This run uses the IHP SG13G2 PDK with a modified .lib file. The gates' delay, capacitance and power values were changed, so the results differ from those of the original IHP SG13G2. The other PDK files (.lef, .gds, wire RC) are unchanged.

==> config.mk <==
export PLATFORM = ihp-sg13g2
export DESIGN_NAME = up_counter
export DESIGN_NICKNAME = d
export VERILOG_FILES = /design/src/rtl/up_counter.sv
export SDC_FILE = /design/constraint.sdc
export NUM_CORES = 1
export LEC_CHECK = 0
export ABC_AREA = 0
export BUFFER_PORTS_ARGS = -buffer_cell sg13g2_buf_2
export CORE_AREA = 22 22 85 88
export CTS_BUF_LIST = sg13g2_buf_4 sg13g2_buf_8
export CTS_CLUSTER_SIZE = 8
export DETAILED_ROUTE_END_ITERATION = 8
export DIE_AREA = 0 0 107 110
export LIB_FILES = /design/modified/sg13g2_stdcell_typ_1p20V_25C.lib
export MAX_ROUTING_LAYER = Metal4
export PLACE_DENSITY = 0.3
export SETUP_SLACK_MARGIN = 0.15
export SYNTH_ARGS = -nofsm -noshare
export SYNTH_HDL_FRONTEND = slang
export SYNTH_SLANG_ARGS = --single-unit
==> constraint.sdc <==
create_clock -name clk -period 0.8 [get_ports clk]
set_input_delay 0.04 -clock clk [delete_from_list [all_inputs] [get_ports clk]]
set_output_delay 0.04 -clock clk [all_outputs]
set_load 0.05 [all_outputs]
==> src/rtl/up_counter.sv <==
// up_counter: parameterised binary up/down counter with asynchronous active-low reset,
// synchronous clear/load/enable, a combinational terminal-count flag and a registered
// wrap pulse.
//
// Build option: define COUNTER_SATURATE_EN to make the counter stop at its limit
// (all-ones counting up, zero counting down) instead of wrapping. In that build wrap
// never asserts.
module up_counter #(
  parameter int unsigned            CNTR_WIDTH = 4,
  parameter logic [CNTR_WIDTH-1:0]  RST_VAL    = '0
) (
  input  logic                  clk,
  input  logic                  rst_n,
  input  logic                  en,
  input  logic                  clr,
  input  logic                  load,
  input  logic [CNTR_WIDTH-1:0] load_val,
  input  logic                  up,
  output logic [CNTR_WIDTH-1:0] cntr,
  output logic                  tc,
  output logic                  wrap
);

  // Reject widths outside the supported range at elaboration time.
  if (CNTR_WIDTH < 1 || CNTR_WIDTH > 32) begin : gen_bad_width
    $error("up_counter: CNTR_WIDTH must be in 1..32");
  end

  localparam logic [CNTR_WIDTH-1:0] One = CNTR_WIDTH'(1);

  logic [CNTR_WIDTH-1:0] cntr_q, cntr_d;
  logic                  wrap_q, wrap_d;
  logic                  all_ones;
  logic                  is_zero;

  assign all_ones = &cntr_q;
  assign is_zero  = ~|cntr_q;

  // Next-state selection: clear beats load beats counting; disabled counting holds.
  always_comb begin
    cntr_d = cntr_q;
    wrap_d = 1'b0;
    if (clr) begin
      cntr_d = RST_VAL;
    end else if (load) begin
      cntr_d = load_val;
    end else if (en) begin
`ifdef COUNTER_SATURATE_EN
      // Hold at the limit in the direction of travel; never flag a wrap.
      if (up) begin
        if (!all_ones) cntr_d = cntr_q + One;
      end else begin
        if (!is_zero) cntr_d = cntr_q - One;
      end
`else
      // Modulo arithmetic; the carry/borrow out only drives the wrap pulse.
      if (up) begin
        cntr_d = cntr_q + One;
        wrap_d = all_ones;
      end else begin
        cntr_d = cntr_q - One;
        wrap_d = is_zero;
      end
`endif
    end
  end

  // State registers with asynchronous reset to the configured start value.
  always_ff @(posedge clk or negedge rst_n) begin
    if (!rst_n) begin
      cntr_q <= RST_VAL;
      wrap_q <= 1'b0;
    end else begin
      cntr_q <= cntr_d;
      wrap_q <= wrap_d;
    end
  end

  // Outputs: tc is purely combinational on the current count and direction.
  always_comb begin
    cntr = cntr_q;
    tc   = up ? all_ones : is_zero;
`ifdef COUNTER_SATURATE_EN
    wrap = 1'b0;
`else
    wrap = wrap_q;
`endif
  end

endmodule

==> ihp-sg13g2_excerpts/config.mk <==
# Some lines of ihp-sg13g2/config.mk
# A value set with ?= is a default, which the design's own settings replace.
export DONT_USE_CELLS += \
sg13g2_lgcp_1 \
sg13g2_sighold \
sg13g2_slgcp_1 \
sg13g2_dfrbp_2
export IO_PLACER_V ?= Metal2
export IO_PLACER_H ?= Metal3
export MIN_ROUTING_LAYER    ?= Metal2
export MAX_ROUTING_LAYER    ?= Metal5
==> ihp-sg13g2_excerpts/tech.lef <==
# Some lines of ihp-sg13g2/lef/sg13g2_tech.lef
LAYER Metal2
  TYPE ROUTING ;
  DIRECTION VERTICAL ;
  PITCH 0.48 ;
  WIDTH 0.20 ;
END Metal2
LAYER Metal3
  TYPE ROUTING ;
  DIRECTION HORIZONTAL ;
  PITCH 0.42 ;
  WIDTH 0.20 ;
END Metal3
LAYER Metal4
  TYPE ROUTING ;
  DIRECTION VERTICAL ;
  PITCH 0.48 ;
  WIDTH 0.20 ;
END Metal4
LAYER Metal5
  TYPE ROUTING ;
  DIRECTION HORIZONTAL ;
  PITCH 0.42 ;
  WIDTH 0.20 ;
END Metal5
# Some lines of ihp-sg13g2/lef/sg13g2_stdcell.lef
SITE CoreSite
  CLASS CORE ;
  SIZE 0.48 BY 3.78 ;
END CoreSite
==> ihp-sg13g2_excerpts/setRC.tcl <==
# Some lines of ihp-sg13g2/setRC.tcl
# Resistance in kohm and capacitance in pF, per um of wire. Final timing uses extracted values instead.
set_layer_rc -layer Metal2 -resistance 2.53519E-03 -capacitance 1.69121E-04
set_layer_rc -layer Metal3 -resistance 1.54329E-03 -capacitance 1.82832E-04
set_layer_rc -layer Metal4 -resistance 6.31424E-04 -capacitance 1.66454E-04
set_layer_rc -layer Metal5 -resistance 6.84051E-04 -capacitance 8.57431E-05
set_wire_rc -signal -resistance 2.07259E-03 -capacitance 1.73072E-04
set_wire_rc -clock -resistance 2.48603E-03 -capacitance 1.44812E-04
==> ihp-sg13g2_excerpts/modified/cells.lib <==
/* modified .lib (not the original values) */
/* An excerpt, not the whole library; the values are the modified ones that the flow read. Cells:
   for some kinds of gate, the type with the most total area after synthesis of the first run. Some
   cells of the worst setup path after layout of the first run are included. Delay tables are given
   for some arcs of that path, cut to the rows and columns near its slews and loads. The other
   tables are samples, cut to their first index points. Other cells, attributes and tables are
   omitted. */
/* /design/modified/sg13g2_stdcell_typ_1p20V_25C.lib (modified) */
library (sg13g2_stdcell_typ_1p20V_25C) {
  delay_model : table_lookup;
  capacitive_load_unit (1,pf);
  leakage_power_unit : "1pW";
  time_unit : "1ns";
  voltage_unit : "1V";
  input_threshold_pct_fall : 50;
  input_threshold_pct_rise : 50;
  nom_voltage : 1.2;
  output_threshold_pct_fall : 50;
  output_threshold_pct_rise : 50;
  slew_lower_threshold_pct_fall : 20;
  slew_lower_threshold_pct_rise : 20;
  slew_upper_threshold_pct_fall : 80;
  slew_upper_threshold_pct_rise : 80;
  power_lut_template (POWER_7x7ds1) {
    variable_1 : input_transition_time;
    variable_2 : total_output_net_capacitance;
  }
  lu_table_template (TIMING_DELAY_7x7ds1) {
    variable_1 : input_net_transition;
    variable_2 : total_output_net_capacitance;
  }
  power_lut_template (passive_POWER_7x1ds1) {
    variable_1 : input_transition_time;
  }
  cell (sg13g2_a21oi_1) {
    area : 9.072;
    cell_leakage_power : 78.9891;
    pin (Y) {
      direction : "output";
      function : "!((A1*A2)+B1)";
      timing () {
        related_pin : "A1";
        timing_sense : negative_unate;
        timing_type : combinational;
        cell_rise (TIMING_DELAY_7x7ds1) {
          index_1 ("0.0186, 0.0966");
          index_2 ("0.001, 0.0234");
          values ( \
            "0.0455029, 0.173342", \
            "0.0704684, 0.204827" \
          );
        }
      }
      internal_power () {
        related_pin : "B1";
        rise_power (POWER_7x7ds1) {
          index_1 ("0.0186, 0.0966, 0.174");
          index_2 ("0.001, 0.0234");
          values ( \
            "0.00324103, 0.00388768", \
            "0.00315512, 0.00352801", \
            "0.00337768, 0.00341738" \
          );
        }
      }
    }
    pin (A1) {
      direction : "input";
      capacitance : 0.00283308;
    }
    pin (A2) {
      direction : "input";
      capacitance : 0.00286652;
    }
    pin (B1) {
      direction : "input";
      capacitance : 0.00270559;
    }
  }
  cell (sg13g2_and4_1) {
    area : 14.5152;
    cell_leakage_power : 157.985;
    pin (X) {
      direction : "output";
      function : "(A*B*C*D)";
      timing () {
        related_pin : "D";
        timing_sense : positive_unate;
        timing_type : combinational;
        cell_rise (TIMING_DELAY_7x7ds1) {
          index_1 ("0.0186, 0.0966, 0.174");
          index_2 ("0.001, 0.0234");
          values ( \
            "0.142462, 0.226965", \
            "0.170971, 0.255865", \
            "0.19191, 0.27787" \
          );
        }
      }
    }
    pin (A) {
      direction : "input";
      capacitance : 0.00239347;
    }
    pin (B) {
      direction : "input";
      capacitance : 0.00252075;
    }
    pin (C) {
      direction : "input";
      capacitance : 0.0025161;
    }
    pin (D) {
      direction : "input";
      capacitance : 0.00252414;
    }
  }
  cell (sg13g2_buf_8) {
    area : 23.5872;
    pin (X) {
      direction : "output";
      function : "A";
      timing () {
        related_pin : "A";
        timing_sense : positive_unate;
        timing_type : combinational;
        cell_rise (TIMING_DELAY_7x7ds1) {
          index_1 ("0.0186, 0.0966");
          index_2 ("0.001, 0.1872");
          values ( \
            "0.0508421, 0.117127", \
            "0.0852474, 0.152602" \
          );
        }
      }
    }
    pin (A) {
      direction : "input";
      capacitance : 0.00907973;
    }
  }
  cell (sg13g2_dfrbpq_1) {
    area : 48.9888;
    cell_leakage_power : 444.149;
    pin (Q) {
      direction : "output";
      function : "IQ";
    }
    pin (CLK) {
      direction : "input";
      capacitance : 0.00357289;
      internal_power () {
        rise_power (passive_POWER_7x1ds1) {
          index_1 ("0.0186, 0.0966");
          values ( \
            "0.0178958, 0.01727" \
          );
        }
      }
    }
    pin (D) {
      direction : "input";
      capacitance : 0.00183131;
    }
    pin (RESET_B) {
      direction : "input";
      capacitance : 0.00656179;
    }
    ff (IQ,IQN) {
      clear : "RESET_B'";
      clocked_on : "CLK";
      next_state : "D";
    }
  }
  cell (sg13g2_dfrbpq_2) {
    area : 50.8032;
    pin (Q) {
      direction : "output";
      function : "IQ";
      timing () {
        related_pin : "CLK";
        timing_sense : non_unate;
        timing_type : rising_edge;
        cell_rise (TIMING_DELAY_7x7ds1) {
          index_1 ("0.0186, 0.0966");
          index_2 ("0.001, 0.0468");
          values ( \
            "0.137333, 0.196181", \
            "0.168123, 0.226964" \
          );
        }
      }
    }
    pin (CLK) {
      direction : "input";
      capacitance : 0.00358499;
    }
    pin (D) {
      direction : "input";
      capacitance : 0.00183603;
    }
    pin (RESET_B) {
      direction : "input";
      capacitance : 0.00661863;
    }
    ff (IQ,IQN) {
      clear : "RESET_B'";
      clocked_on : "CLK";
      next_state : "D";
    }
  }
  cell (sg13g2_inv_1) {
    area : 5.4432;
    cell_leakage_power : 77.4939;
    pin (Y) {
      direction : "output";
      function : "!(A)";
      timing () {
        related_pin : "A";
        timing_sense : negative_unate;
        timing_type : combinational;
        cell_rise (TIMING_DELAY_7x7ds1) {
          index_1 ("0.0186, 0.0966");
          index_2 ("0.001, 0.0234, 0.039");
          values ( \
            "0.0135727, 0.056032, 0.0845704", \
            "0.02629, 0.0840701, 0.113746" \
          );
        }
      }
    }
    pin (A) {
      direction : "input";
      capacitance : 0.00358431;
    }
  }
  cell (sg13g2_mux2_2) {
    area : 19.9584;
    cell_leakage_power : 238.155;
    pin (X) {
      direction : "output";
      function : "(!S*A0)+(S*A1)";
      timing () {
        related_pin : "A1";
        timing_sense : positive_unate;
        timing_type : combinational;
        cell_rise (TIMING_DELAY_7x7ds1) {
          index_1 ("0.0186, 0.0966, 0.174");
          index_2 ("0.001, 0.0468, 0.078");
          values ( \
            "0.0953016, 0.18932, 0.239306", \
            "0.136191, 0.231748, 0.281811", \
            "0.165337, 0.264231, 0.314453" \
          );
        }
      }
    }
    pin (A0) {
      direction : "input";
      capacitance : 0.00340966;
    }
    pin (A1) {
      direction : "input";
      capacitance : 0.00353658;
    }
    pin (S) {
      direction : "input";
      capacitance : 0.00620188;
    }
  }
  cell (sg13g2_nand2_1) {
    area : 7.2576;
    cell_leakage_power : 53.6221;
    pin (Y) {
      direction : "output";
      function : "!(A*B)";
      timing () {
        related_pin : "A";
        timing_sense : negative_unate;
        timing_type : combinational;
        cell_rise (TIMING_DELAY_7x7ds1) {
          index_1 ("0.0186, 0.0966");
          index_2 ("0.001, 0.0234");
          values ( \
            "0.0249898, 0.0955463", \
            "0.0480762, 0.142464" \
          );
        }
      }
    }
    pin (A) {
      direction : "input";
      capacitance : 0.00291479;
    }
    pin (B) {
      direction : "input";
      capacitance : 0.0030079;
    }
  }
  cell (sg13g2_nor3_1) {
    area : 9.072;
    cell_leakage_power : 90.3299;
    pin (Y) {
      direction : "output";
      function : "!(A+B+C)";
      timing () {
        related_pin : "A";
        timing_sense : negative_unate;
        timing_type : combinational;
        cell_rise (TIMING_DELAY_7x7ds1) {
          index_1 ("0.0186, 0.0966, 0.174");
          index_2 ("0.001, 0.0234");
          values ( \
            "0.0575749, 0.206702", \
            "0.076755, 0.227238", \
            "0.0884033, 0.243512" \
          );
        }
      }
    }
    pin (A) {
      direction : "input";
      capacitance : 0.00283032;
    }
    pin (B) {
      direction : "input";
      capacitance : 0.00284092;
    }
    pin (C) {
      direction : "input";
      capacitance : 0.00272483;
    }
  }
  cell (sg13g2_o21ai_1) {
    area : 9.072;
    cell_leakage_power : 111.443;
    pin (Y) {
      direction : "output";
      function : "!((A1+A2)*B1)";
      timing () {
        related_pin : "A1";
        timing_sense : negative_unate;
        timing_type : combinational;
        cell_rise (TIMING_DELAY_7x7ds1) {
          index_1 ("0.0186, 0.0966, 0.174");
          index_2 ("0.001, 0.0234");
          values ( \
            "0.0507995, 0.169957", \
            "0.0724647, 0.194584", \
            "0.0865518, 0.215661" \
          );
        }
      }
    }
    pin (A1) {
      direction : "input";
      capacitance : 0.003911;
    }
    pin (A2) {
      direction : "input";
      capacitance : 0.0038751;
    }
    pin (B1) {
      direction : "input";
      capacitance : 0.00372317;
    }
  }
  cell (sg13g2_xor2_1) {
    area : 14.5152;
    cell_leakage_power : 184.817;
    pin (X) {
      direction : "output";
      function : "(A^B)";
      timing () {
        related_pin : "A";
        timing_sense : non_unate;
        timing_type : combinational;
        cell_rise (TIMING_DELAY_7x7ds1) {
          index_1 ("0.0186, 0.0966, 0.174");
          index_2 ("0.001, 0.0234");
          values ( \
            "0.0481555, 0.156347", \
            "0.0716185, 0.183489", \
            "0.085977, 0.206337" \
          );
        }
      }
      internal_power () {
        related_pin : "B";
        rise_power (POWER_7x7ds1) {
          index_1 ("0.0186, 0.0966");
          index_2 ("0.001, 0.0234");
          values ( \
            "0.00838635, 0.0078922", \
            "0.00756391, 0.0074984" \
          );
        }
      }
    }
    pin (A) {
      direction : "input";
      capacitance : 0.00764121;
    }
    pin (B) {
      direction : "input";
      capacitance : 0.00683036;
    }
  }
}
The following results are with the modified .lib, not the original.
**Word level (Yosys, flattened, before mapping)**

Index checks and enable logic that the tools add are counted.

- Register bits after elaboration: 5
- Output and inout bits: 6
- Logic and storage cells: 16

- Add/sub/neg operators: 2
- Multiplexer cells: 8
- Reduce and logical (&&, ||, !) cells: 4

Operators by type and width:

| cell | count |
|---|---|
| two-way mux 4 bit | 4 |
| adder 4 x 1 -> 4 bit (second input constant) | 1 |
| two-way mux 1 bit | 4 |
| AND reduction 4 bit | 1 |
| OR reduction 4 bit | 1 |
| subtractor 4 x 1 -> 4 bit (second input constant) | 1 |
| nonzero test 3 bit | 1 |
| logical NOT 1 bit | 1 |

**Depth between registers and ports, before layout**

Gate-level depths: netlist of the first run.

- Depth after elaboration: 6
- Depth in mapped cells: 4
- Gate-level depth less buffers: 4

**Worst setup path before layout of the first run**

Ideal clock, no wire load.

- Path kind: register -> register
- Start: register cntr_q[0], in the netlist cntr[0]
- End: register wrap_q, in the netlist wrap
- Arrival time: 0.941 ns
- Required time: 0.701 ns
- Setup slack: -0.240 ns
- Stages on the path, launching flop included: 4
- Path buffers: 0
- Clock period less this slack: 1.040 ns
- Path through: dfrbpq_1 and4_1 mux2_2 and4_1

- Longest elaborated chain between the ends: 6
- Elaborated cells on any way between the ends: 7
- Those cells by class: mux: 4; reduce/logical: 3

RTL lines:

| what | line | RTL |
|---|---|---|
| start: declaration | 31 | `logic [CNTR_WIDTH-1:0] cntr_q, cntr_d;` |
| start signal: assignment | 74 | `cntr_q <= cntr_d;` |
| OR reduction 4 bit | 37 | `assign is_zero = ~\|cntr_q;` |
| logical NOT 1 bit | 37 |  |
| two-way mux 1 bit (*) | - |  |
| net tc | 20 | `output logic tc,` |
| two-way mux 1 bit (*) | 47 | `end else if (en) begin` |
| two-way mux 1 bit (*) | 45 | `end else if (load) begin` |
| two-way mux 1 bit (*) | 43 | `if (clr) begin` |
| net wrap_d | 32 | `logic wrap_q, wrap_d;` |
| end signal: assignment | 75 | `wrap_q <= wrap_d;` |
| end: declaration | 32 |  |

The timed path passes the listed nets; every way through them passes the cells marked *.
A chain may end at the register's enable or synchronous reset.

**Worst setup path in the final report of the first run**

- Start: register cntr_q[1], in the netlist cntr[1]
- End: output tc

- Longest elaborated chain between the ends: 3
- Elaborated cells on any way between the ends: 4
- Those cells by class: mux: 1; reduce/logical: 3

RTL lines:

| what | line | RTL |
|---|---|---|
| OR reduction 4 bit | 37 |  |
| logical NOT 1 bit | 37 |  |
| two-way mux 1 bit (*) | 82 | `tc = up ? all_ones : is_zero;` |
| end: declaration | 20 |  |

Every way passes the cells marked *; elsewhere a longest branch is shown, timed or not.

**Cells and area after synthesis of the first run, for the excerpt's cell types**

Cells by type:

| cell type | count | area (um^2) |
|---|---|---|
| dfrbpq_1 | 5 | 244.9 |
| xor2_1 | 3 | 43.5 |
| a21oi_1 | 4 | 36.3 |
| o21ai_1 | 4 | 36.3 |
| and4_1 | 2 | 29.0 |
| nor3_1 | 3 | 27.2 |
| mux2_2 | 1 | 20.0 |
| inv_1 | 3 | 16.3 |
| nand2_1 | 2 | 14.5 |
| other types (4) | 5 | 68.9 |
| all cells | 32 | 537.1 |

**Cell delays on the worst setup path of the routed design of the first run**

Loads are pin plus wire capacitance. Wire resistance can move a delay away from a plain table lookup.

- Path kind: register -> output
- Launch clock arrival: 0.1422 ns

Arc by arc:

| cell type | timing arc | edges | wire delay to the input (ns) | input transition (ns) | load capacitance (pF) | cell delay (ns) | arrival at the output (ns) |
|---|---|---|---|---|---|---|---|
| dfrbpq_2 | CLK -> Q | rise -> rise | 0.0000 | 0.0285 | 0.0132 | 0.1569 | 0.2991 |
| and4_1 | D -> X | rise -> rise | 0.0001 | 0.0331 | 0.0081 | 0.1745 | 0.4737 |
| mux2_2 | A1 -> X | rise -> rise | 0.0001 | 0.0575 | 0.0144 | 0.1433 | 0.6171 |
| buf_8 | A -> X | rise -> rise | 0.0002 | 0.0560 | 0.0527 | 0.0854 | 0.7027 |

- Arrival time: 0.7036 ns
- Required time: 0.7600 ns
- Setup slack: 0.0564 ns

The following results are with the modified .lib, not the original.
==> impl_results.md, run 1 <==
- Multi-input logic area: 276 um2
- P&R area growth vs syn: 48.6%
- I/O Buffers: 15
- Clock Latency Late Sink: 0.14 ns
- Placeable Area: 4040 um2
- Reg area: 250 um2
- Total CTS buffers: 3
- Top-count cell post-synth: dfrbpq_1
- Share of cells above drive strength 1: 46.4%
- Switching share of power: 15.7%
- Finished Layout Cells: 56
- Combinational Power Share: 16.6%
- Routability cong.: 0.602
- Worst endpoint required time: 0.76 ns
- Pwr/cell area: 1340 nW/um2
- P_leak: 139 nW
- Hold_ws: 0.00980 ns
- Worst Tran Pin Value: 0.112 ns
- Avg Synthesized Cell Area: 16.8 um2
- Synthesized Nets: 42
- Largest net degree at the start of global routing: 8
- FF-to-FF path depth: 6
- Hold path depth: 2
- Yosys warnings: 1
- Pre-antenna DRT Iters: 2
- Final Hold Vio Count: 0
- Final Power: 1.07 mW
- Std-Cell Rows: 17
- CTS root buf: buf_4
- Routed length on Metal3: 754 um
- Setup CP Type: reg -> out
- Relative slew slack: 95.5%
- CP Capture Type: primary output
- Die footprint: 11800 um2
- H-tree lvl count: 1
- Tapcells: 0
- Routed WL: 1390 um
- Sequential Power Share: 55.7%
- GRT Overall Usage: 2.44%
- TritonCTS Sinks: 5
- # DRC: 0
- Initial core utilization: 13.3%
- Sequential fraction of the synthesis area: 45.6%
- Cell taking the most area after synthesis: dfrbpq_1
- Cell count after placement: 48
- Yosys cell types: 13
- Synth Register Bits: 5
- FILL cells: 309
- # nets final: 67
- Via count of the routed design: 293
- Initial DRC count: 6
- Final antenna-violating net count: 0
- CTS tree: built
- Metal4 wire length: 0 um
- Critical-path cell list: and4_1 -> mux2_2 -> buf_8
- Post-Synthesis Cells: 32
- CP max FO: 3
- Clk slew on worst S/H paths: 0.03 ns
- DR vias/cell: 5.23
- Min cycle time layout: 0.744 ns
- Global-route wire length before repair: 1990 um
- Post-synth top cells: dfrbpq_1 (5), a21oi_1 (4), o21ai_1 (4)
- Setup TNS: 0 ns
- Overflow after GRT: 0
- RSZ-0062 raised after global routing: yes
- Initial antenna violation count: 0
- Worst Hold Class: in -> reg
- Ys flop type: dfrbpq_1
- Die X: 107 um
- CP arrival: 0.70 ns
- Worst IR Drop VDD: 0.00872 V
- DPL Wire Length: 1130 um
- Synth area leaders: dfrbpq_1 (46%), xor2_1 (8.1%), a21oi_1 (6.8%)
- Synthesized area: 537 um2
- Num ports: 16
- Routed len/inst: 24.8 um
- Clock power frac: 27.7%
- Max Cap Violations: 0
- Antenna Cells: 0
- Post-synth top area share: 45.6%
- Critical Path Slowest Stage Cell: and4_1
- Setup violations, final: 0
- Period utilisation layout: 93.0%
- Number of global-route vias before repair: 335
- Die Span Y: 110 um
- Max-fanout violation count: 0
- Slew Viols, Final: 0
- NetSw: 0.168 mW
- Clock Path Buffers: 2
- CP Launch Type: flip-flop
- WL Metal2: 635 um
- Cell internal pwr: 0.901 mW
- Clock skew: 0.000185 ns
- Outcome: completed
- Max stage delay on crit path: 0.17 ns
- Fmax: 1.34 GHz
- Post-Route Utilization: 19.8%
==> cell families after synthesis <==
logic type                synth area share [%]
DFF                                       45.6
and+or+nand+nor                           23.3
muxes                                     3.72
xor gates and xnor gates                  10.8
AOI/OAI and AO/OA                         13.5
buffers and inverters                     3.04
==> stage by stage <==
| step | worst slack (ns) | instance area, um2 |
|---|---|---|
| global placement | 0.0732 | 686 |
| finish | 0.0564 | 798 |
| floorplan | -0.124 | 543 |
| CTS | 0.0517 | 773 |
| global route | 0.0263 | 798 |
| detailed placement | 0.0704 | 686 |
==> per-layer routing <==
layer | vias up | share of wire, % | GRT usage, %
Metal4 | 0 | 0 | 0
Metal3 | 0 | 54 | 3.50
Metal2 | 127 | 46 | 3.51
Metal5 | - | 0 | -
Metal1 | 166 | - | -
==> power groups by stage <==
stage	registers [mW]	logic (mW)	clock network, mW
finish	0.596	0.177	0.296
global route	0.596	0.188	0.320
CTS	0.596	0.167	0.305
detailed placement	0.604	0.146	0
global placement	0.604	0.148	0
floorplan	0.631	0.0526	0
==> flip-flops by register name (all words and copies together), names as in the netlist <==
register	cells
cntr	4
wrap	1
==> layout make-up <==
class,instances,share of cell area (%)
clock buffer,3,5.45
clock inverter,1,0.682
inverter,3,2.05
multi-input combinational,24,34.5
sequential,5,31.4
timing repair buffer,20,25.9
==> path summary, 6_finish.rpt <==
check                           slack [ns]    start       to
worst max-delay path                  0.06  cntr[1]       tc
worst min-delay path                  0.01      clr  cntr[0]
worst max register to register        0.08  cntr[0]  cntr[2]
worst min register to register        0.31  cntr[2]  cntr[2]
max in group asynchronous             0.69    rst_n  cntr[0]
min in group asynchronous             0.09    rst_n  cntr[2]
==> critical path: cells and delay by family, from the launching register on <==
kind,cells,cell delay (ns)
and+or+nand+nor,1,0.17
buffers and inverters,1,0.09
DFF,1,0.16
muxes,1,0.14
==> what timing repair did <==
action,CTS,global route
setup buffers,3,1
resized for setup,3,2
pin swaps,4,1
gates cloned,0,0
setup endpoints to repair,5,5
hold endpoints to repair,0,0
hold buffers,0,0
==> placed cells by master (no fill, tap or decap), drive strengths merged <==
master | Yosys | layout
dfrbpq | 5 | 5
inv | 3 | 4
nor2 | 1 | 1
nor4 | 1 | 1
buf | 0 | 23
xor2 | 3 | 3
mux2 | 1 | 1
nor3 | 3 | 3
and3 | 2 | 2
and4 | 2 | 2
o21ai | 4 | 4
nand2 | 2 | 2
a21oi | 4 | 4
xnor2 | 1 | 1
(Power assumes the default switching activity.)
==> run 2: changes to the inputs <==
- GPL_TIMING_DRIVEN: unset -> 0
- MAX_ROUTING_LAYER: Metal4 -> unset
The following results are with the modified .lib, not the original.
==> run 2 against run 1 <==
  * Critical path depth unchanged
  * Worst setup slack lost 0.0057 ns
  * Clock skew about the same
  * Hold slack better by 0.0031 ns
  * Count of clock-buffer cells in the layout stayed put
  * Sequential share of layout area fell by 0.76 points
  * Wire length increased by 3.2%
  * Register-to-register slack lost 0.02 ns
  * Clock power about the same
  * Via count is 0.68% higher
  * Power increased by 1.1%
  * Critical endpoint unchanged
  * Critical path type unchanged
==> impl_results.md, run 2 (synthesis results as in run 1) <==
- Outcome: completed
- GRT Overall Usage: 1.86% (-0.58 points)
- Global-route wire length before repair: 2130 um (+6.9%)
- Routability cong.: 0.488 (-19%)
- Initial antenna violation count: 0 (unchanged)
- Largest net degree at the start of global routing: 8 (unchanged)
- Worst reg2reg startpoint: cntr[0]
- DR vias/cell: 5.18 (-1.1%)
- Worst endpoint required time: 0.76 ns (about the same)
- Pwr/cell area: 1320 nW/um2 (-1.4%)
- Clock skew: 0.000474 ns (+0.000289 ns)
- Clock Latency Late Sink: 0.14 ns (about the same)
- Clk slew on worst S/H paths: 0.03 ns (about the same)
- Worst Hold Class: in -> reg
- Max-fanout violation count: 0 (unchanged)
- Total CTS buffers: 3 (unchanged)
- FF-to-FF setup slack: 0.06 ns (-0.02 ns)
- Post-route cell area: 818 um2 (+2.5%)
- Relative slew slack: 95.8% (+0.22 points)
- Period utilisation layout: 93.7% (+0.72 points)
- Antenna Cells: 0 (unchanged)
- # nets final: 68 (+1.5%)
- Most frequent cells in the layout: buf_2 (14), inv_1 (4), a21oi_1 (4), o21ai_1 (4), buf_1 (4)
- Initial core utilization: 13.3% (unchanged)
- Slew Viols, Final: 0 (unchanged)
- I/O Buffers: 15 (unchanged)
- CTS tree: built
- Via count of the routed design: 295 (+0.68%)
- Die X: 107 um (unchanged)
- P&R area growth vs syn: 52.4%
- Share of cells above drive strength 1: 43.9% (-2.6 points)
- Die footprint: 11800 um2 (unchanged)
- Tapcells: 0 (unchanged)
- Worst Tran Pin Value: 0.106 ns (-0.00556 ns)
- TritonCTS Sinks: 5 (unchanged)
- Hold Path End: cntr[1]
- CP Capture Type: primary output
- DPL Wire Length: 1140 um (+0.80%)
- CP max FO: 3 (unchanged)
- Std-Cell Rows: 17 (unchanged)
- FF-to-FF path depth: 6 (unchanged)
- Final Hold Vio Count: 0 (unchanged)
- Area after DPL: 679 um2 (-1.1%)
- Most common cell after layout, fill and taps aside: buf_2
- Initial DRC count: 4 (-2)
- Worst Hold Launch: clr
- FILL cells: 297 (-3.9%)
- Number of flip-flops in the largest register: 4 (unchanged)
- Number of global-route vias before repair: 331 (-1.2%)
- Clock Path Buffers: 2 (unchanged)
- Placeable Area: 4040 um2 (unchanged)
- Die Span Y: 110 um (unchanged)
- Routed len/inst: 25.2 um (+1.4%)
- Num ports: 16 (unchanged)
- CP arrival: 0.71 ns (about the same)
- Min cycle time layout: 0.749 ns (+0.00572 ns)
- Final antenna-violating net count: 0 (unchanged)
- CTS root buf: buf_4
- RSZ-0062 raised after global routing: yes
- Pre-antenna DRT Iters: 4 (+2)
- P_leak: 141 nW (+0.89%)
- Setup CP Type: reg -> out
- Max Cap Violations: 0 (unchanged)
- Routed WL: 1430 um (+3.2%)
- Worst IR Drop VDD: 0.00762 V (-13%)
- FF-to-FF End: cntr[2]
- Fmax: 1.33 GHz (-0.76%)
- Overflow after GRT: 0 (unchanged)
- # DRC: 0 (unchanged)
- Setup violations, final: 0 (unchanged)
- Finished Layout Cells: 57 (+1.8%)
- Hold path depth: 2 (unchanged)
- CP Launch Type: flip-flop
- H-tree lvl count: 1 (unchanged)
- Cell count after placement: 47 (-2.1%)
[run 2: report_power, final]
group | total (mW) | switching (mW) | internal [mW]
sequential | 0.594 | 0.00859 | 0.585
combinational | 0.190 | 0.0880 | 0.102
clock | 0.298 | 0.0743 | 0.223
total | 1.08 | 0.171 | 0.911
[run 2: area by class of cell]
cell class	instances	area, um2	area share (%)
flip-flops and latches	5	250	30.6
clock buffers	3	43.5	5.32
repair buffers	21	227	27.7
multi-input cells	24	276	33.7
inverters	3	16.3	2.00
clock inverters	1	5.44	0.665
[run 2: repair_timing]
item | 4_1_cts | 5_1_grt
gates resized for setup | 2 | 5
cloned | 0 | 0
pin swaps | 3 | 4
hold buffers | 0 | 0
setup endpoints to repair | 3 | 7
setup buffers | 4 | 2
[run 2: how the worst max path moves through the flow]
| stage | start | endpoint | slack, ns | cells past startpoint |
|---|---|---|---|---|
| after detailed placement | cntr[0] | wrap | 0.04 | 3 |
| after floorplan | cntr[0] | wrap | -0.12 | 3 |
| after global placement | cntr[0] | wrap | 0.05 | 3 |
| final | cntr[0] | tc | 0.05 | 3 |
| after CTS | cntr[2] | tc | 0.04 | 3 |
| after global routing | cntr[0] | tc | 0.01 | 3 |
[run 2: routing by layer]
layer / GRT usage [%] / routed length, um
Metal5: 0 / 0
Metal4: 0 / 1
Metal3: 3.63 / 743
Metal2: 3.80 / 689
[run 2: through the flow]
step | power [mW] | util, % | setup slack (ns) | setup TNS (ns) | hold slack [ns]
after floorplan | 0.683 | - | -0.124 | -0.124 | 0.0865
after global placement | 0.748 | 16.8 | 0.0457 | 0 | 0.163
after detailed placement | 0.748 | 16.8 | 0.0395 | 0 | 0.163
after CTS | 1.07 | 19.1 | 0.0415 | 0 | 0.0121
after global routing | 1.11 | 20.3 | 0.0133 | 0 | 0.0128
final | 1.08 | 20.3 | 0.0507 | 0 | 0.0130
[run 2: critical path: stages (launching register included)]
cell and delay [ns]:
dfrbpq_2 0.16, and4_1 0.18, mux2_2 0.14, buf_8 0.08
==> run 3: changes to the inputs <==
==> constraint.sdc (replaced) <==
create_clock -name clk -period 0.8 [get_ports clk]
set_input_delay 0.2 -clock clk [delete_from_list [all_inputs] [get_ports clk]]
set_output_delay 0.2 -clock clk [all_outputs]
set_load 0.05 [all_outputs]
The following results are with the modified .lib, not the original.
==> run 3 against run 2 <==
  * The run now ends with setup timing unresolved
  * Register-to-register slack got worse by 0.06 ns
  * Sequential share of layout area decreased by 3.1 points
  * Count of clock-buffer cells in the layout unchanged
  * Maximum frequency decreased by 17%
  * Global-route usage about the same
  * Clock skew increased by 0.00083 ns
  * Combinational power increased by 29%
  * Via count increased by 6.1%
  * Sequential power about the same
  * Wire length increased by 1.5%
  * Die area unchanged
  * Clock power about the same
  * Critical path type unchanged
  * Critical endpoint unchanged
  * Largest cell class is now buffers
  * Largest power group unchanged
==> impl_results.md, run 3 (synthesis results as in run 1) <==
- Worst Hold Class: in -> reg
- Final Hold Vio Count: 0 (unchanged)
- Initial antenna violation count: 0 (unchanged)
- P_leak: 140 nW (-0.19%)
- Setup violations, final: 1 (+1)
- Num ports: 16 (unchanged)
- Switching share of power: 15.7% (-0.13 points)
- Setup TNS: -0.105 ns (-0.105 ns)
- Routed length on Metal3: 735 um (-1.1%)
- Tapcells: 0 (unchanged)
- Overflow after GRT: 0 (unchanged)
- Total CTS buffers: 3 (unchanged)
- Clk slew on worst S/H paths: 0.03 ns (about the same)
- Std-Cell Rows: 17 (unchanged)
- Most frequent cells in the layout: buf_2 (10), buf_8 (8)
- WL Metal2: 716 um (+3.9%)
- Metal4 wire length: 4 um (+300%)
- # nets final: 70 (+2.9%)
- Pre-antenna DRT Iters: 4 (unchanged)
- Final Power: 1.14 mW (+5.6%)
- Violated checks: setup timing
- Placeable Area: 4040 um2 (unchanged)
- Die Span Y: 110 um (unchanged)
- Post-route cell area: 916 um2 (+12%)
- TritonCTS Sinks: 5 (unchanged)
- Setup CP Type: reg -> out
- CP arrival: 0.70 ns (about the same)
- DR vias/cell: 5.31 (+2.5%)
- Largest net degree at the start of global routing: 8 (unchanged)
- CTS tree: built
- Sequential Power Share: 52.3% (-2.6 points)
- P&R area growth vs syn: 70.6%
- # DRC: 0 (unchanged)
- Routability cong.: 0.488 (unchanged)
- Clock skew: 0.00131 ns (+0.000833 ns)
- Cell internal pwr: 0.963 mW (+5.8%)
- CTS root buf: buf_4
- Antenna Cells: 0 (unchanged)
- Worst endpoint required time: 0.60 ns (-0.16 ns)
- Period utilisation layout: 113% (+19 points)
- Final antenna-violating net count: 0 (unchanged)
- Min cycle time layout: 0.905 ns (+0.156 ns)
- Slew Viols, Final: 0 (unchanged)
- Clock Path Buffers: 2 (unchanged)
- Final Worst Setup Slack: -0.105 ns (-0.156 ns)
- Multi-input logic area: 276 um2 (unchanged)
- Hold_ws: 0.173 ns (+0.160 ns)
- H-tree lvl count: 1 (unchanged)
- Clock power frac: 26.2% (-1.3 points)
- DPL Wire Length: 1140 um (unchanged)
- GRT Overall Usage: 1.90% (+0.045 points)
- Initial core utilization: 13.3% (unchanged)
- Finished Layout Cells: 59 (+3.5%)
- Initial DRC count: 22 (+18)
- RSZ-0062 raised after global routing: yes
- CP Capture Type: primary output
- Via count of the routed design: 313 (+6.1%)
- NetSw: 0.179 mW (+4.8%)
- Share of cells above drive strength 1: 47.5% (+3.6 points)
- Number of global-route vias before repair: 337 (+1.8%)
- Outcome: finished, violations left
- CP max FO: 3 (unchanged)
- Clock Latency Late Sink: 0.14 ns (about the same)
- Routed WL: 1460 um (+1.5%)
- Worst IR Drop VDD: 0.00727 V (-4.5%)
- Worst Tran Pin Value: 0.109 ns (+0.00249 ns)
- Cell count after placement: 47 (unchanged)
- Area after DPL: 679 um2 (unchanged)
- Global-route wire length before repair: 2210 um (+3.7%)
- Die footprint: 11800 um2 (unchanged)
- Number of flip-flops in the largest register: 4 (unchanged)
- Max Cap Violations: 0 (unchanged)
- CP Launch Type: flip-flop
- I/O Buffers: 15 (unchanged)
- Fmax: 1.11 GHz (-17%)
- Routed len/inst: 24.7 um (-1.9%)
- Most common cell after layout, fill and taps aside: buf_2
- Combinational Power Share: 21.5% (+3.9 points)
- Die X: 107 um (unchanged)
- FILL cells: 292 (-1.7%)
- Pwr/cell area: 1250 nW/um2 (-5.7%)
- Reg area: 252 um2 (+0.72%)
- Relative slew slack: 95.7% (-0.099 points)
- Max-fanout violation count: 0 (unchanged)
run 3: cell count changes in the layout (fill, tap and decap cells not counted):
| cell | previous run | this run |
|---|---|---|
| buf_8 | 3 | 8 |
| dfrbpq_2 | 3 | 4 |
| buf_2 | 14 | 10 |
| dfrbpq_1 | 2 | 1 |
| buf_4 | 3 | 4 |
run 3: path summary, 6_finish.rpt:
kind	from	endpoint	slack [ns]	depth (start not counted)
setup / recovery	cntr[0]	tc	-0.10	3
min in group asynchronous	rst_n	cntr[2]	0.25	1
max in group asynchronous	rst_n	cntr[0]	0.53	1
hold reg to reg	cntr[3]	cntr[3]	0.32	2
hold / removal	clr	cntr[1]	0.17	2
setup reg to reg	cntr[0]	cntr[2]	0	7
run 3: per-stage QoR:
stage	util, %	setup slack (ns)
3_5_place_dp	16.8	-0.140
5_1_grt	22.7	-0.135
6_report	22.7	-0.105
2_1_floorplan	-	-0.124
3_3_place_gp	16.8	-0.142
4_1_cts	21.1	-0.119
run 3: area by class of cell:
cell class,instances,area share (%)
Timing Repair Buffer,23,35.2
Multi-Input combinational cell,24,30.1
Sequential cell,5,27.5
Clock buffer,3,4.75
Inverter,3,1.78
Clock inverter,1,0.594
run 3: critical path, stage by stage (launching register included):
cell	delay [ns]
dfrbpq_2	0.16
and4_1	0.18
mux2_2	0.14
buf_8	0.08
run 3: layer usage:
layer   share of wire [%]  GRT usage, %  vias up
Metal5                  0             0        -
Metal2                 49          4.17      137
Metal1                  -             -      174
Metal3                 50          3.50        2
Metal4               0.27             0        0
run 3: power by group through the flow:
stage / combinational, mW / sequential (mW) / clock, mW
4_1_cts: 0.216 / 0.595 / 0.304
3_3_place_gp: 0.142 / 0.605 / 0
2_1_floorplan: 0.0526 / 0.631 / 0
6_report: 0.245 / 0.597 / 0.300
5_1_grt: 0.258 / 0.599 / 0.318
3_5_place_dp: 0.142 / 0.606 / 0
run 3: timing repair:
action,in CTS,in global routing
endpoints found under the setup margin,7,10
setup buffers,5,3
hold buffers,0,0
cloned,0,0
pin swaps,4,5
resized for setup,14,6
